<file path="config.mk">
export PLATFORM = asap7
export DESIGN_NAME = flow_meter_controller
export DESIGN_NICKNAME = d
export VERILOG_FILES = /design/src/rtl/flow_meter_controller.sv
export SDC_FILE = /design/constraint.sdc
export NUM_CORES = 1
export LEC_CHECK = 0
export BUFFER_PORTS_ARGS = -buffer_cell BUFx2_ASAP7_75t_R
export CORE_MARGIN = 1.5
export CORE_UTILIZATION = 30
export CORNER = WC
export CTS_BUF_LIST = BUFx4_ASAP7_75t_R BUFx8_ASAP7_75t_R BUFx16f_ASAP7_75t_R
export CTS_CLUSTER_SIZE = 12
export DETAILED_ROUTE_END_ITERATION = 10
export PLACE_DENSITY = 0.58
export SLEW_MARGIN = 20
export SYNTH_ARGS = -nofsm -noshare
export SYNTH_HDL_FRONTEND = slang
export SYNTH_SLANG_ARGS = --single-unit
</file>
<file path="constraint.sdc">
# times in ps, capacitances in fF
create_clock -name clock -period 820 [get_ports clock]
set_input_delay 0 -clock clock [delete_from_list [all_inputs] [get_ports clock]]
set_output_delay 0 -clock clock [all_outputs]
set_load 10 [all_outputs]
</file>
<file path="src/rtl/flow_meter_controller.sv">
// Flow meter dispense controller.
// Counts synchronized flow-sensor pulses, converts them to millilitres and
// runs the pump until the requested volume is delivered, a cancel arrives,
// or the sensor stops pulsing for too long (no-flow fault).
module flow_meter_controller #(
  parameter int unsigned PULSES_PER_ML          = 5,
  parameter int unsigned NO_FLOW_TIMEOUT_CYCLES = 50000000
) (
  input  logic        clock,
  input  logic        reset,
  input  logic        start,
  input  logic        cancel,
  input  logic [13:0] target_ml,
  input  logic        flow_pulse,
  output logic        pump_on,
  output logic        busy,
  output logic        done,
  output logic        fault,
  output logic [13:0] dispensed_ml
);

  typedef enum logic [1:0] {
    ST_IDLE    = 2'd0,
    ST_FILLING = 2'd1,
    ST_FAULT   = 2'd2
  } state_t;

  localparam logic [7:0]  SUB_LAST  = 8'(PULSES_PER_ML - 1);
  localparam logic [31:0] TMO_LIMIT = 32'(NO_FLOW_TIMEOUT_CYCLES);
  localparam logic [13:0] MAX_ML    = 14'd9999;

  state_t      state, state_next;
  logic [1:0]  sync_q;
  logic        pulse_prev;
  logic        pulse_det;
  logic [7:0]  sub_cnt, sub_next;
  logic [31:0] tmo_cnt, tmo_next, tmo_inc;
  logic [13:0] target_q, target_next;
  logic [13:0] disp_next, disp_inc;
  logic        done_next;
  logic        start_ok;

  assign start_ok = start && (target_ml != 14'd0) && (target_ml <= MAX_ML);
  assign disp_inc = dispensed_ml + 14'd1;
  // Saturating increment so a stalled counter can never wrap back to zero.
  assign tmo_inc  = (tmo_cnt == '1) ? tmo_cnt : tmo_cnt + 32'd1;

  // Synchronize the asynchronous sensor input and register its rising edge.
  // NOTE: sequential state uses non-blocking (<=) so every flop samples the
  // pre-edge value of its neighbours, exactly like the hardware chain.
  always_ff @(posedge clock or negedge reset) begin
    if (!reset) begin
      sync_q     <= 2'b00;
      pulse_prev <= 1'b0;
      pulse_det  <= 1'b0;
    end else begin
      sync_q     <= {sync_q[0], flow_pulse};
      pulse_prev <= sync_q[1];
      pulse_det  <= sync_q[1] & ~pulse_prev;
    end
  end

  // Next-state and datapath decode; cancel is checked first so it wins over
  // both a completing pulse and a timeout expiry in the same cycle.
  // NOTE: every signal gets its hold value first, so no path leaves one
  // unassigned and no latch is inferred.
  always_comb begin
    state_next  = state;
    sub_next    = sub_cnt;
    tmo_next    = tmo_cnt;
    target_next = target_q;
    disp_next   = dispensed_ml;
    done_next   = 1'b0;
    unique case (state)
      ST_IDLE: begin
        if (start_ok) begin
          target_next = target_ml;
          disp_next   = 14'd0;
          sub_next    = 8'd0;
          tmo_next    = 32'd0;
          state_next  = ST_FILLING;
        end
      end
      ST_FILLING: begin
        if (cancel) begin
          state_next = ST_IDLE;
        end else if (pulse_det) begin
          tmo_next = 32'd0;
          if (sub_cnt == SUB_LAST) begin
            sub_next  = 8'd0;
            disp_next = disp_inc;
            if (disp_inc == target_q) begin
              state_next = ST_IDLE;
              done_next  = 1'b1;
            end
          end else begin
            sub_next = sub_cnt + 8'd1;
          end
        end else begin
          tmo_next = tmo_inc;
          if (tmo_inc >= TMO_LIMIT) begin
            state_next = ST_FAULT;
          end
        end
      end
      ST_FAULT: begin
        if (cancel) begin
          state_next = ST_IDLE;
        end
      end
      default: state_next = ST_IDLE;
    endcase
  end

  // State, counters and registered outputs; outputs are loaded from the
  // next state so they always match the state register cycle for cycle.
  always_ff @(posedge clock or negedge reset) begin
    if (!reset) begin
      state        <= ST_IDLE;
      sub_cnt      <= 8'd0;
      tmo_cnt      <= 32'd0;
      target_q     <= 14'd0;
      dispensed_ml <= 14'd0;
      done         <= 1'b0;
      pump_on      <= 1'b0;
      busy         <= 1'b0;
      fault        <= 1'b0;
    end else begin
      state        <= state_next;
      sub_cnt      <= sub_next;
      tmo_cnt      <= tmo_next;
      target_q     <= target_next;
      dispensed_ml <= disp_next;
      done         <= done_next;
      pump_on      <= (state_next == ST_FILLING);
      busy         <= (state_next == ST_FILLING);
      fault        <= (state_next == ST_FAULT);
    end
  end

endmodule

</file>
==> Implementation_results.wiki, run 1 <==
{| class="wikitable"
! Metric !! Value
|-
| DIE HEIGHT || 18.5 um
|-
| Share of post-route cells with drive strength above 1 || 35.1%
|-
| Slew Limit Headroom || 27.3%
|-
| Avg Vias per Cell || 6.86
|-
| Top cell type's share of synthesized area || 39.3%
|-
| Maximum net fanout on the critical path || 9
|-
| Most utilized layer in the global route result || M2
|-
| Number of buffers created by CTS || 9
|-
| DRC marker count from the first detailed-route iteration || 138
|-
| Synth Cell Area || 72.3 um2
|-
| Final Worst Setup Slack || 121 ps
|-
| Finished layout cell area || 84.9 um2
|-
| Row Count || 57
|-
| Time the final worst path needs with I/O delays and setup || 699 ps
|-
| Area growth from synthesis to final layout || 17.5%
|-
| Worst-case register-to-register setup slack || 121 ps
|-
| Global-route wire length before repair || 2.53 mm
|-
| Pin count of the biggest net entering global routing || 41
|-
| Yosys synthesis warning count || 1
|-
| Maximum VDD drop || 0.00164 V
|-
| Final number of setup-violating endpoints || 0
|-
| Effective utilization at floorplan || 30.3%
|-
| Htree depth || 3
|-
| Clk sink count || 75
|-
| Fmax achieved || 1430 MHz
|-
| Average footprint of a synthesized cell || 0.139 um2
|-
| Die outline area || 343 um2
|-
| Routed length per placed instance || 2.03 um
|-
| Tot GR Track Use || 5.63%
|-
| Post-synthesis cell count || 520
|-
| Required time of the worst setup path || 910 ps
|-
| Cell Count Post-Placement || 715
|-
| Fraction of M2 tracks used by global routing || 13.1%
|-
| Master of the slowest instance on the critical path || DFFASRHQNx1
|-
| Die Span X || 18.5 um
|-
| Unrepaired setup endpoints after global routing || no
|-
| Final number of max-transition violations || 0
|-
| Outcome || completed
|-
| Arrival @ worst endpoint || 789 ps
|-
| Pre-CTS setup slack || 132 ps
|-
| Part of the Yosys area used for sequential elements || 39.3%
|-
| Wire length after detailed routing || 1.60 mm
|-
| Pleak || 867 nW
|-
| Detailed placer's ending HPWL || 1.14 mm
|-
| Final worst path period share || 85.3%
|-
| Vias in the first global route || 5006
|-
| Area contributors post-synth || DFFASRHQNx1 39%, OA21x2 6.4%, XNOR2x2 6.2%
|-
| Min-delay worst type || in2async
|-
| Final estimated routing congestion in global placement || 0.556
|-
| Core ar. || 239 um2
|-
| CTS clk-pin slew, worst paths || 39 ps
|-
| Root Buffer || BUFx4
|-
| Classification of the worst setup path || reg2reg
|-
| Number of synthesized register bits || 75
|-
| CTS tree || done
|-
| Distinct cell type count of the synthesized netlist || 35
|-
| Insertion delay of the later-clocked pin in the worst-skew pair || 95 ps
|-
| # nets final || 687
|-
| Global routing M4 resource utilization || 1.26%
|-
| Instance area at placement || 79.1 um2
|-
| Remaining antenna violation count after routing || 0
|-
| Series of cell instances along the critical path || OR4x1, OR5x1, OR5x1, OA211x2, OR5x1, NAND3x1, AO211x2, NAND2x2
|-
| CTS Buffer Depth || 2
|-
| Number of buffers inserted by port buffering || 36
|-
| Final Hold Fails || 0
|-
| Cell accounting for the most synthesized area || DFFASRHQNx1
|-
| First-pass detailed-route iteration total || 4
|-
| M3 usage || 11.6%
|-
| Max Cap Violations || 0
|-
| Inserted Diodes || 0
|-
| Max incr delay on CP || 133 ps
|-
| CP Capture Type || flop
|-
| Post-Layout Cell Count || 787
|-
| # DRC || 0
|-
| Setup Total Neg Slack || 0 ps
|-
| Worst path most repeated cell || OR5x1
|-
| Fin Clk Skew || 7.94 ps
|-
| GR Overflow Total || 0
|-
| Number of top-level pins || 37
|-
| Actual slew at the worst max-slew pin || 233 ps
|-
| Critical path startpoint category || flop
|-
| Power density over the cells || 2960 mW/mm2
|-
| Via total after detailed routing || 5402
|}
## state kept, by name, summed over array words and instances (netlist names)
name          flops
dispensed_ml     14
done              1
fault             1
pulse_det         1
pulse_prev        1
state             1
sub_cnt           8
sync_q            2
target_q         14
tmo_cnt          32
## kinds of logic after synthesis
group | count (synthesis) | share of synthesized area [%]
other | 1 | 0.0605
DFF | 75 | 39.3
AOI/OAI and AO/OA | 150 | 23.0
and+or+nand+nor | 169 | 22.4
xor gates and xnor gates | 36 | 7.99
buffers and inverters | 89 | 7.20
## placed cells by master, fill, tap and decap left out, drive strengths merged, types with 4 or more instances in the layout
cell,count
BUF,107
DFFASRHQN,75
TIEHI,75
INV,61
OA21,45
AO21,36
OR4,31
OAI21,29
XNOR2,28
OR3,26
NAND2,23
NOR2,22
AND2,19
AND3,16
OR2,11
AO22,11
OR5,9
OAI22,8
XOR2,8
AOI21,6
AO32,5
AND4,4
NOR3,4
OA211,4
## synthesized netlist by cell type
cell / instances
OR4x1: 30
AND4x1: 4
BUFx2: 28
AND5x1: 1
OR5x1: 7
OA21x2: 45
AO221x1: 3
OA211x2: 4
DFFASRHQNx1: 75
AO211x2: 2
AO32x1: 5
BUFx6f: 3
OR2x2: 11
OR4x2: 1
AO31x2: 1
TIEHIx1: 1
AO21x1: 36
NAND2x2: 1
XOR2x2: 8
INVx1: 55
XNOR2x2: 28
OAI21x1: 29
OR3x1: 26
NOR3x1: 4
NAND3x1: 3
NAND2x1: 22
AO22x1: 11
AOI21x1: 6
AND2x2: 19
BUFx4f: 2
BUFx3: 1
AND3x1: 16
NOR2x1: 22
OR5x2: 2
OAI22x1: 8
## metal layers
metal  part of all wire [%]  wire, um  vias up
M7                        0         0        -
M6                        0         0        0
M5                      2.4        39        0
M4                      6.3       100       33
M3                       50       801      256
M2                       41       654     3078
M1                        -         -     2035
## worst max-delay path: cells and delay by family, from the launching register on
kind	cells	cell delay (ps)
compound gates	2	108
flops	1	133
simple gates	6	450
## final timing paths
kind,to,cells past startpoint,start
max in group asynchronous,target_q[10],7,reset
worst min-delay path,tmo_cnt[28],5,reset
min in group clock,sync_q[0],5,flow_pulse
worst min register to register,sync_q[1],1,sync_q[0]
worst max-delay path,state[0],8,dispensed_ml[1]
worst max register to register,state[0],8,dispensed_ml[1]
## layout make-up
type	instances	area (um2)
Clock buffer	10	1.09
Multi-Input combinational cell	355	38.6
Tie cell	75	3.28
Tap cell	114	3.32
Timing Repair Buffer	97	7.30
Fill cell	1155	154
Sequential cell	75	28.4
Clock inverter	6	0.481
Inverter	55	2.41
## through the flow
stage | hold slack [ps] | power (W) | utilization, %
after CTS | 2.43 | 0.000252 | 35.5
after detailed placement | 6.96 | 0.000191 | 33.1
after global placement | 7.09 | 0.000190 | 33.1
final | 4.64 | 0.000251 | 35.6
after floorplan | -28.2 | 0.000178 | -
after global routing | 1.53 | 0.000261 | 35.6
## timing repair
| item | 4_1_cts | 5_1_grt |
|---|---|---|
| setup buffers | 0 | 0 |
| hold endpoints to repair | 58 | 0 |
| hold buffers | 54 | 0 |
## power by group
group           total, W  internal [W]  switching, W
clock          0.0000535     0.0000213     0.0000322
combinational   0.000105     0.0000545     0.0000496
sequential     0.0000929     0.0000753     0.0000174
total           0.000251      0.000151     0.0000991
Power figures use the tool's default switching activity.
==> inputs of run 2 (changes only) <==
clock period = 720 ps   (was 820 ps; I/O delays follow)
==> run 2 against run 1 <==
  * Combinational power rose by 20%
  * Largest cell class unchanged
  * Critical path type unchanged
  * Worst setup slack got worse by 43 ps
  * Die area did not move
  * Non-clock buffer count rose by 12
  * Routed wire length rose by 0.31%
  * Flip-flop and latch count did not move
==> Implementation_results.wiki, run 2 (synthesis gave the netlist of run 1 again) <==
{| class="wikitable"
! Metric !! Value
|-
| Outcome || completed
|-
| Setup Total Neg Slack || 0 ps (unchanged)
|-
| Worst-case register-to-register setup slack || 78 ps (-43 ps)
|-
| Storage cell area || 28.4 um2 (unchanged)
|-
| Reg2reg end || state[0]
|-
| Remaining antenna violation count after routing || 0 (unchanged)
|-
| Classification of the worst setup path || reg2reg
|-
| Clock network power share || 21.1% (-0.2 points)
|-
| # nets final || 699 (+1.7%)
|-
| Worst path most repeated cell || OR5x1
|-
| M3 wire length || 808 um (+0.87%)
|-
| Global-route wire length before repair || 2.55 mm (+0.79%)
|-
| Register with the most flip-flops || tmo_cnt
|-
| GR Overflow Total || 0 (unchanged)
|-
| Flip-flop count of the largest register, all copies and words added || 32 (unchanged)
|-
| Combinational fraction of design power || 43.6% (+1.9 points)
|-
| Depth of the worst register-to-register path || 8 (unchanged)
|-
| Actual slew at the worst max-slew pin || 187 ps (-45.7 ps)
|-
| WL M4 || 102 um (+2.0%)
|-
| Unrepaired setup endpoints after global routing || no
|-
| Time the final worst path needs with I/O delays and setup || 642 ps (-57.0 ps)
|-
| Die Span X || 18.5 um (unchanged)
|-
| Multi-input logic area || 38.6 um2 (unchanged)
|-
| Max incr delay on CP || 123 ps (-10 ps)
|-
| Maximum VDD drop || 0.00172 V (+4.6%)
|-
| Critical path startpoint category || flop
|-
| Core ar. || 239 um2 (unchanged)
|-
| Wire length after detailed routing || 1.60 mm (+0.31%)
|-
| Internal power || 0.000175 W (+16%)
|-
| Number of buffers created by CTS || 9 (unchanged)
|-
| Htree depth || 3 (unchanged)
|-
| Final worst path period share || 89.2% (+3.9 points)
|-
| First-pass detailed-route iteration total || 4 (unchanged)
|-
| Routed length per placed instance || 2.00 um (-1.2%)
|-
| CTS tree || done
|-
| Reported net switching power || 0.000113 W (+14%)
|-
| Detailed placer's ending HPWL || 1.18 mm (+3.3%)
|-
| Most frequent cells in the layout || 104 x BUFx2, 75 x DFFASRHQNx1, 75 x TIEHIx1, 55 x INVx1, 45 x OA21x2
|-
| Required time of the worst setup path || 809 ps (-101 ps)
|-
| Final estimated routing congestion in global placement || 0.569 (+2.4%)
|-
| Fin Clk Skew || 8.01 ps (+0.0678 ps)
|-
| CTS Buffer Depth || 2 (unchanged)
|-
| Maximum net fanout on the critical path || 6 (-3)
|-
| Root Buffer || BUFx4
|-
| Avg Vias per Cell || 6.80 (-0.86%)
|-
| Post-Layout Cell Count || 799 (+1.5%)
|-
| Relative contribution of sequential cells to total power || 35.3% (-1.7 points)
|-
| Fill cell total of the finished layout || 1145 (-0.87%)
|-
| Area growth from synthesis to final layout || 19.1%
|-
| DRC marker count from the first detailed-route iteration || 84 (-39%)
|-
| Slew Limit Headroom || 41.6% (+14 points)
|-
| Row Count || 57 (unchanged)
|-
| Final Hold Fails || 0 (unchanged)
|-
| Total setup buffers inserted after CTS || 0 (unchanged)
|-
| Final number of max-transition violations || 0 (unchanged)
|-
| RR Startpoint || dispensed_ml[6]
|-
| CTS clk-pin slew, worst paths || 40 ps (about the same)
|-
| Master of the slowest instance on the critical path || DFFASRHQNx1
|-
| Inserted Diodes || 0 (unchanged)
|-
| CP Capture Type || flop
|-
| Power density over the cells || 3360 mW/mm2 (+14%)
|-
| Largest registers || tmo_cnt x32, dispensed_ml x14, target_q x14
|-
| # DRC || 0 (unchanged)
|-
| DIE HEIGHT || 18.5 um (unchanged)
|-
| Final number of setup-violating endpoints || 0 (unchanged)
|-
| Cell Count Post-Placement || 729 (+2.0%)
|-
| Pin count of the biggest net entering global routing || 28 (-32%)
|-
| Number of buffers inserted by port buffering || 36 (unchanged)
|-
| Highest routing layer actually used || M5
|-
| Number of top-level pins || 37 (unchanged)
|-
| Fmax achieved || 1560 MHz (+8.9%)
|-
| Die outline area || 343 um2 (unchanged)
|-
| Share of post-route cells with drive strength above 1 || 36.2% (+1.1 points)
|-
| Series of cell instances along the critical path || OR4x1, OR5x1, OR5x1, OA211x2, OR5x1, NAND3x1, AO211x2, NAND2x2
|-
| M2 wire length || 647 um (-1.1%)
|-
| Vias in the first global route || 5043 (+0.74%)
|-
| Arrival @ worst endpoint || 731 ps (-58 ps)
|-
| Insertion delay of the later-clocked pin in the worst-skew pair || 96 ps (about the same)
|-
| Via total after detailed routing || 5437 (+0.65%)
|-
| Pleak || 891 nW (+2.7%)
|-
| Effective utilization at floorplan || 30.3% (unchanged)
|-
| Max Cap Violations || 0 (unchanged)
|-
| Min-delay worst type || in2async
|-
| Clk sink count || 75 (unchanged)
|-
| Tot GR Track Use || 5.66% (+0.031 points)
|-
| Most frequent standard cell in the layout excluding fill and tap cells || BUFx2
|-
| Switching part of the total || 39.2% (-0.22 points)
|}
run 2: changes by cell type in the layout (fill, tap and decap cells not counted):
cell	previous run	this run
INVx2	2	1
INVx3	1	3
BUFx4f	0	2
BUFx12f	0	2
BUFx2	93	104
INVx4	1	0
BUFx6f	3	0
run 2: metal layers:
layer / vias up / track usage (%)
M2: 3091 / 13.1
M1: 2059 / -
M3: 251 / 11.7
M5: 0 / 1.48
M4: 36 / 1.21
M7: - / 0
M6: 0 / 0
run 2: final cells by class:
class                   instances  share of cell area (%)
well taps                     114                    3.86
clock inverters                 6                   0.559
clock buffers                  10                    1.27
tie cells                      75                    3.81
repair buffers                109                    9.79
inverters                      55                    2.80
flip-flops and latches         75                    33.0
multi-input cells             355                    44.9
run 2: critical path: cells and delay by family (launching register included):
kind	cells	cell delay, ps
AOI/OAI and AO/OA	2	107
and+or+nand+nor	6	404
DFF	1	123
run 2: power by group through the flow:
stage | Combinational (W) | Clock (W) | Sequential, W
detailed placement | 0.000116 | 0 | 0.000104
floorplan | 0.000102 | 0 | 0.000101
CTS | 0.000126 | 0.0000622 | 0.000102
finish | 0.000126 | 0.0000611 | 0.000102
global route | 0.000131 | 0.0000653 | 0.000103
global placement | 0.000115 | 0 | 0.000104
run 2: worst max path at each step:
stage                          startpoint       end  slack [ps]  depth (start not counted)
after floorplan           dispensed_ml[0]  state[0]          78                         11
after global placement    dispensed_ml[6]  state[0]          97                          8
after detailed placement  dispensed_ml[6]  state[0]          92                          8
after CTS                     tmo_cnt[14]  state[0]          83                          8
after global routing          tmo_cnt[14]  state[0]          65                          8
final                     dispensed_ml[6]  state[0]          78                          8
run 2: what timing repair did:
action	in CTS	in global routing
hold buffers	54	0
endpoints found under the hold margin	72	0
resized for setup	0	0
run 2: stage by stage:
step                hold WS (ps)  power [W]  cell area, um2  util (%)  setup WS (ps)
global route                2.51   0.000300            86.1      36.1           65.1
CTS                        0.989   0.000291            86.1      36.1           83.2
finish                     0.791   0.000289            86.1      36.1           77.9
global placement            7.19   0.000219            79.8      33.4           96.6
floorplan                  -28.2   0.000202            75.5         -           77.9
detailed placement          7.60   0.000221            80.5      33.8           92.0
==> inputs of run 3 (changes only) <==
==> constraint.sdc (replaced) <==
# times in ps, capacitances in fF
create_clock -name clock -period 720 [get_ports clock]
set_input_delay 144 -clock clock [delete_from_list [all_inputs] [get_ports clock]]
set_output_delay 144 -clock clock [all_outputs]
set_load 10 [all_outputs]
==> run 3 against run 2 <==
  * Worst hold slack improved by 46 ps
  * Critical path depth rose by 1
  * Clock power fell by 1%
  * Count of clock-buffer cells in the layout did not move
  * Cell area fell by 4.8%
  * Final cell count fell by 6.5%
  * Sequential power barely moved
  * Clock skew fell by 0.26 ps
  * Combinational power fell by 7%
  * Critical path type unchanged
  * Worst setup slack improved by 2.7 ps
==> Implementation_results.wiki, run 3 (synthesis gave the netlist of run 1 again) <==
{| class="wikitable"
! Metric !! Value
|-
| Detailed placer's ending HPWL || 1.16 mm (-1.4%)
|-
| Register with the most flip-flops || tmo_cnt
|-
| DIE HEIGHT || 18.5 um (unchanged)
|-
| Min-delay worst type || in2reg
|-
| CTS tree || done
|-
| Number of buffers inserted by port buffering || 36 (unchanged)
|-
| Power density over the cells || 3400 mW/mm2 (+1.1%)
|-
| Htree depth || 3 (unchanged)
|-
| Post-Route Hold Slack || 46.8 ps (+46.0 ps)
|-
| Number of top-level pins || 37 (unchanged)
|-
| Via total after detailed routing || 5241 (-3.6%)
|-
| Number of buffers created by CTS || 9 (unchanged)
|-
| Fin Clk Skew || 7.74 ps (-0.263 ps)
|-
| Effective utilization at floorplan || 30.3% (unchanged)
|-
| Resized cells post-CTS || 0 (unchanged)
|-
| # nets final || 647 (-7.4%)
|-
| Actual slew at the worst max-slew pin || 203 ps (+15.7 ps)
|-
| Time the final worst path needs with I/O delays and setup || 639 ps (-2.66 ps)
|-
| Root Buffer || BUFx4
|-
| M2 wire length || 638 um (-1.4%)
|-
| Series of cell instances along the critical path || BUFx2, OR5x2, OR3x1, AO22x1, OR4x1, OR5x1, NAND3x1, AO211x2, NAND2x2
|-
| First-pass detailed-route iteration total || 4 (unchanged)
|-
| Avg Vias per Cell || 7.02 (+3.1%)
|-
| CTS Buffer Depth || 2 (unchanged)
|-
| Maximum VDD drop || 0.00183 V (+6.4%)
|-
| Final worst path period share || 88.8% (-0.37 points)
|-
| Most frequent cells in the layout || 75 x DFFASRHQNx1, 75 x TIEHIx1, 55 x INVx1, 53 x BUFx2, 45 x OA21x2
|-
| M3 wire length || 761 um (-5.8%)
|-
| Maximum net fanout on the critical path || 8 (+2)
|-
| Inserted Diodes || 0 (unchanged)
|-
| Clk sink count || 75 (unchanged)
|-
| CTS hold repair buffers || 0 (-100%)
|-
| Vias in the first global route || 4696 (-6.9%)
|-
| CTS clk-pin slew, worst paths || 38 ps (-2 ps)
|-
| Worst-case register-to-register setup slack || 81 ps (+3 ps)
|-
| Global-route wire length before repair || 2.40 mm (-5.7%)
|-
| Largest registers || tmo_cnt x32, dispensed_ml x14, target_q x14
|-
| Total setup buffers inserted after CTS || 0 (unchanged)
|-
| Master of the slowest instance on the critical path || OR5x2
|-
| Outcome || completed
|-
| CP Capture Type || flop
|-
| Max incr delay on CP || 108 ps (-15 ps)
|-
| Total chip power || 0.000278 W (-3.7%)
|-
| Wire length after detailed routing || 1.54 mm (-3.8%)
|-
| Die outline area || 343 um2 (unchanged)
|-
| CP Launch Point || dispensed_ml[0]
|-
| Slew Limit Headroom || 36.7% (-4.9 points)
|-
| Final number of max-transition violations || 0 (unchanged)
|-
| Unrepaired setup endpoints after global routing || no
|-
| Final Hold Fails || 0 (unchanged)
|-
| Insertion delay of the later-clocked pin in the worst-skew pair || 96 ps (about the same)
|-
| Row Count || 57 (unchanged)
|-
| Core ar. || 239 um2 (unchanged)
|-
| Finished layout cell area || 81.9 um2 (-4.8%)
|-
| WL M4 || 107 um (+4.9%)
|-
| Area growth from synthesis to final layout || 13.4%
|-
| Final estimated routing congestion in global placement || 0.558 (-1.9%)
|-
| Flip-flop count of the largest register, all copies and words added || 32 (unchanged)
|-
| Max Cap Violations || 0 (unchanged)
|-
| Die Span X || 18.5 um (unchanged)
|-
| Storage cell area || 28.4 um2 (unchanged)
|-
| Highest routing layer actually used || M5
|-
| Classification of the worst setup path || reg2reg
|-
| Arrival @ worst endpoint || 729 ps (-2 ps)
|-
| Pleak || 836 nW (-6.2%)
|-
| Share of post-route cells with drive strength above 1 || 31.0% (-5.2 points)
|-
| Tot GR Track Use || 5.37% (-0.28 points)
|-
| GR Overflow Total || 0 (unchanged)
|-
| Remaining antenna violation count after routing || 0 (unchanged)
|-
| Required time of the worst setup path || 810 ps (about the same)
|-
| Routed length per placed instance || 2.06 um (+3.0%)
|-
| Pin count of the biggest net entering global routing || 54 (+93%)
|-
| Instance area at placement || 80.4 um2 (-0.24%)
|-
| DRC marker count from the first detailed-route iteration || 69 (-18%)
|-
| Launch instance of the worst min-delay path || flow_pulse
|-
| Setup Total Neg Slack || 0 ps (unchanged)
|-
| RR Startpoint || dispensed_ml[0]
|-
| Fmax achieved || 1560 MHz (+0.42%)
|-
| Fill cell total of the finished layout || 1173 (+2.4%)
|-
| Fin util || 34.4% (-1.7 points)
|-
| # DRC || 0 (unchanged)
|-
| Critical path startpoint category || flop
|-
| Final number of setup-violating endpoints || 0 (unchanged)
|-
| Multi-input logic area || 38.6 um2 (unchanged)
|}
==> run 3: worst paths after layout <==
check,endpoint,cells past startpoint
setup reg to reg,state[0],9
max in group asynchronous,target_q[2],2
hold / removal,sync_q[0],1
min in group asynchronous,tmo_cnt[18],1
setup / recovery,state[0],9
hold reg to reg,sync_q[1],1
==> run 3: metrics by stage <==
stage          instances  worst slack, ps
2_1_floorplan        594             77.9
3_3_place_gp         729             59.6
3_5_place_dp         731             49.2
4_1_cts              747             82.3
5_1_grt              747             67.9
6_report             747             80.6
==> run 3: area by class of cell <==
class,instances,share of cell area [%]
Clock buffer,10,1.33
Clock inverter,6,0.587
Inverter,55,2.94
Multi-Input combinational cell,355,47.1
Sequential cell,75,34.7
Tap cell,114,4.06
Tie cell,75,4.00
Timing Repair Buffer,57,5.27
==> run 3: power breakdown <==
part           leakage, nW  internal (W)  switching (W)
clock                 25.6     0.0000243      0.0000362
combinational          658     0.0000573      0.0000585
sequential             152     0.0000858      0.0000153
==> run 3: metal layers <==
layer	track usage [%]	vias up
M1	-	1955
M2	12.9	3001
M3	10.7	249
M4	1.31	36
M5	1.25	0
M6	0	0
M7	0	-
==> run 3: worst max-delay path, delay by kind of cell, from the launching register on <==
family	cells	cell delay, ps
buffers and inverters	1	55
AND/OR/NAND/NOR	6	380
AO/OA/AOI/OAI	2	95
flip-flops	1	102
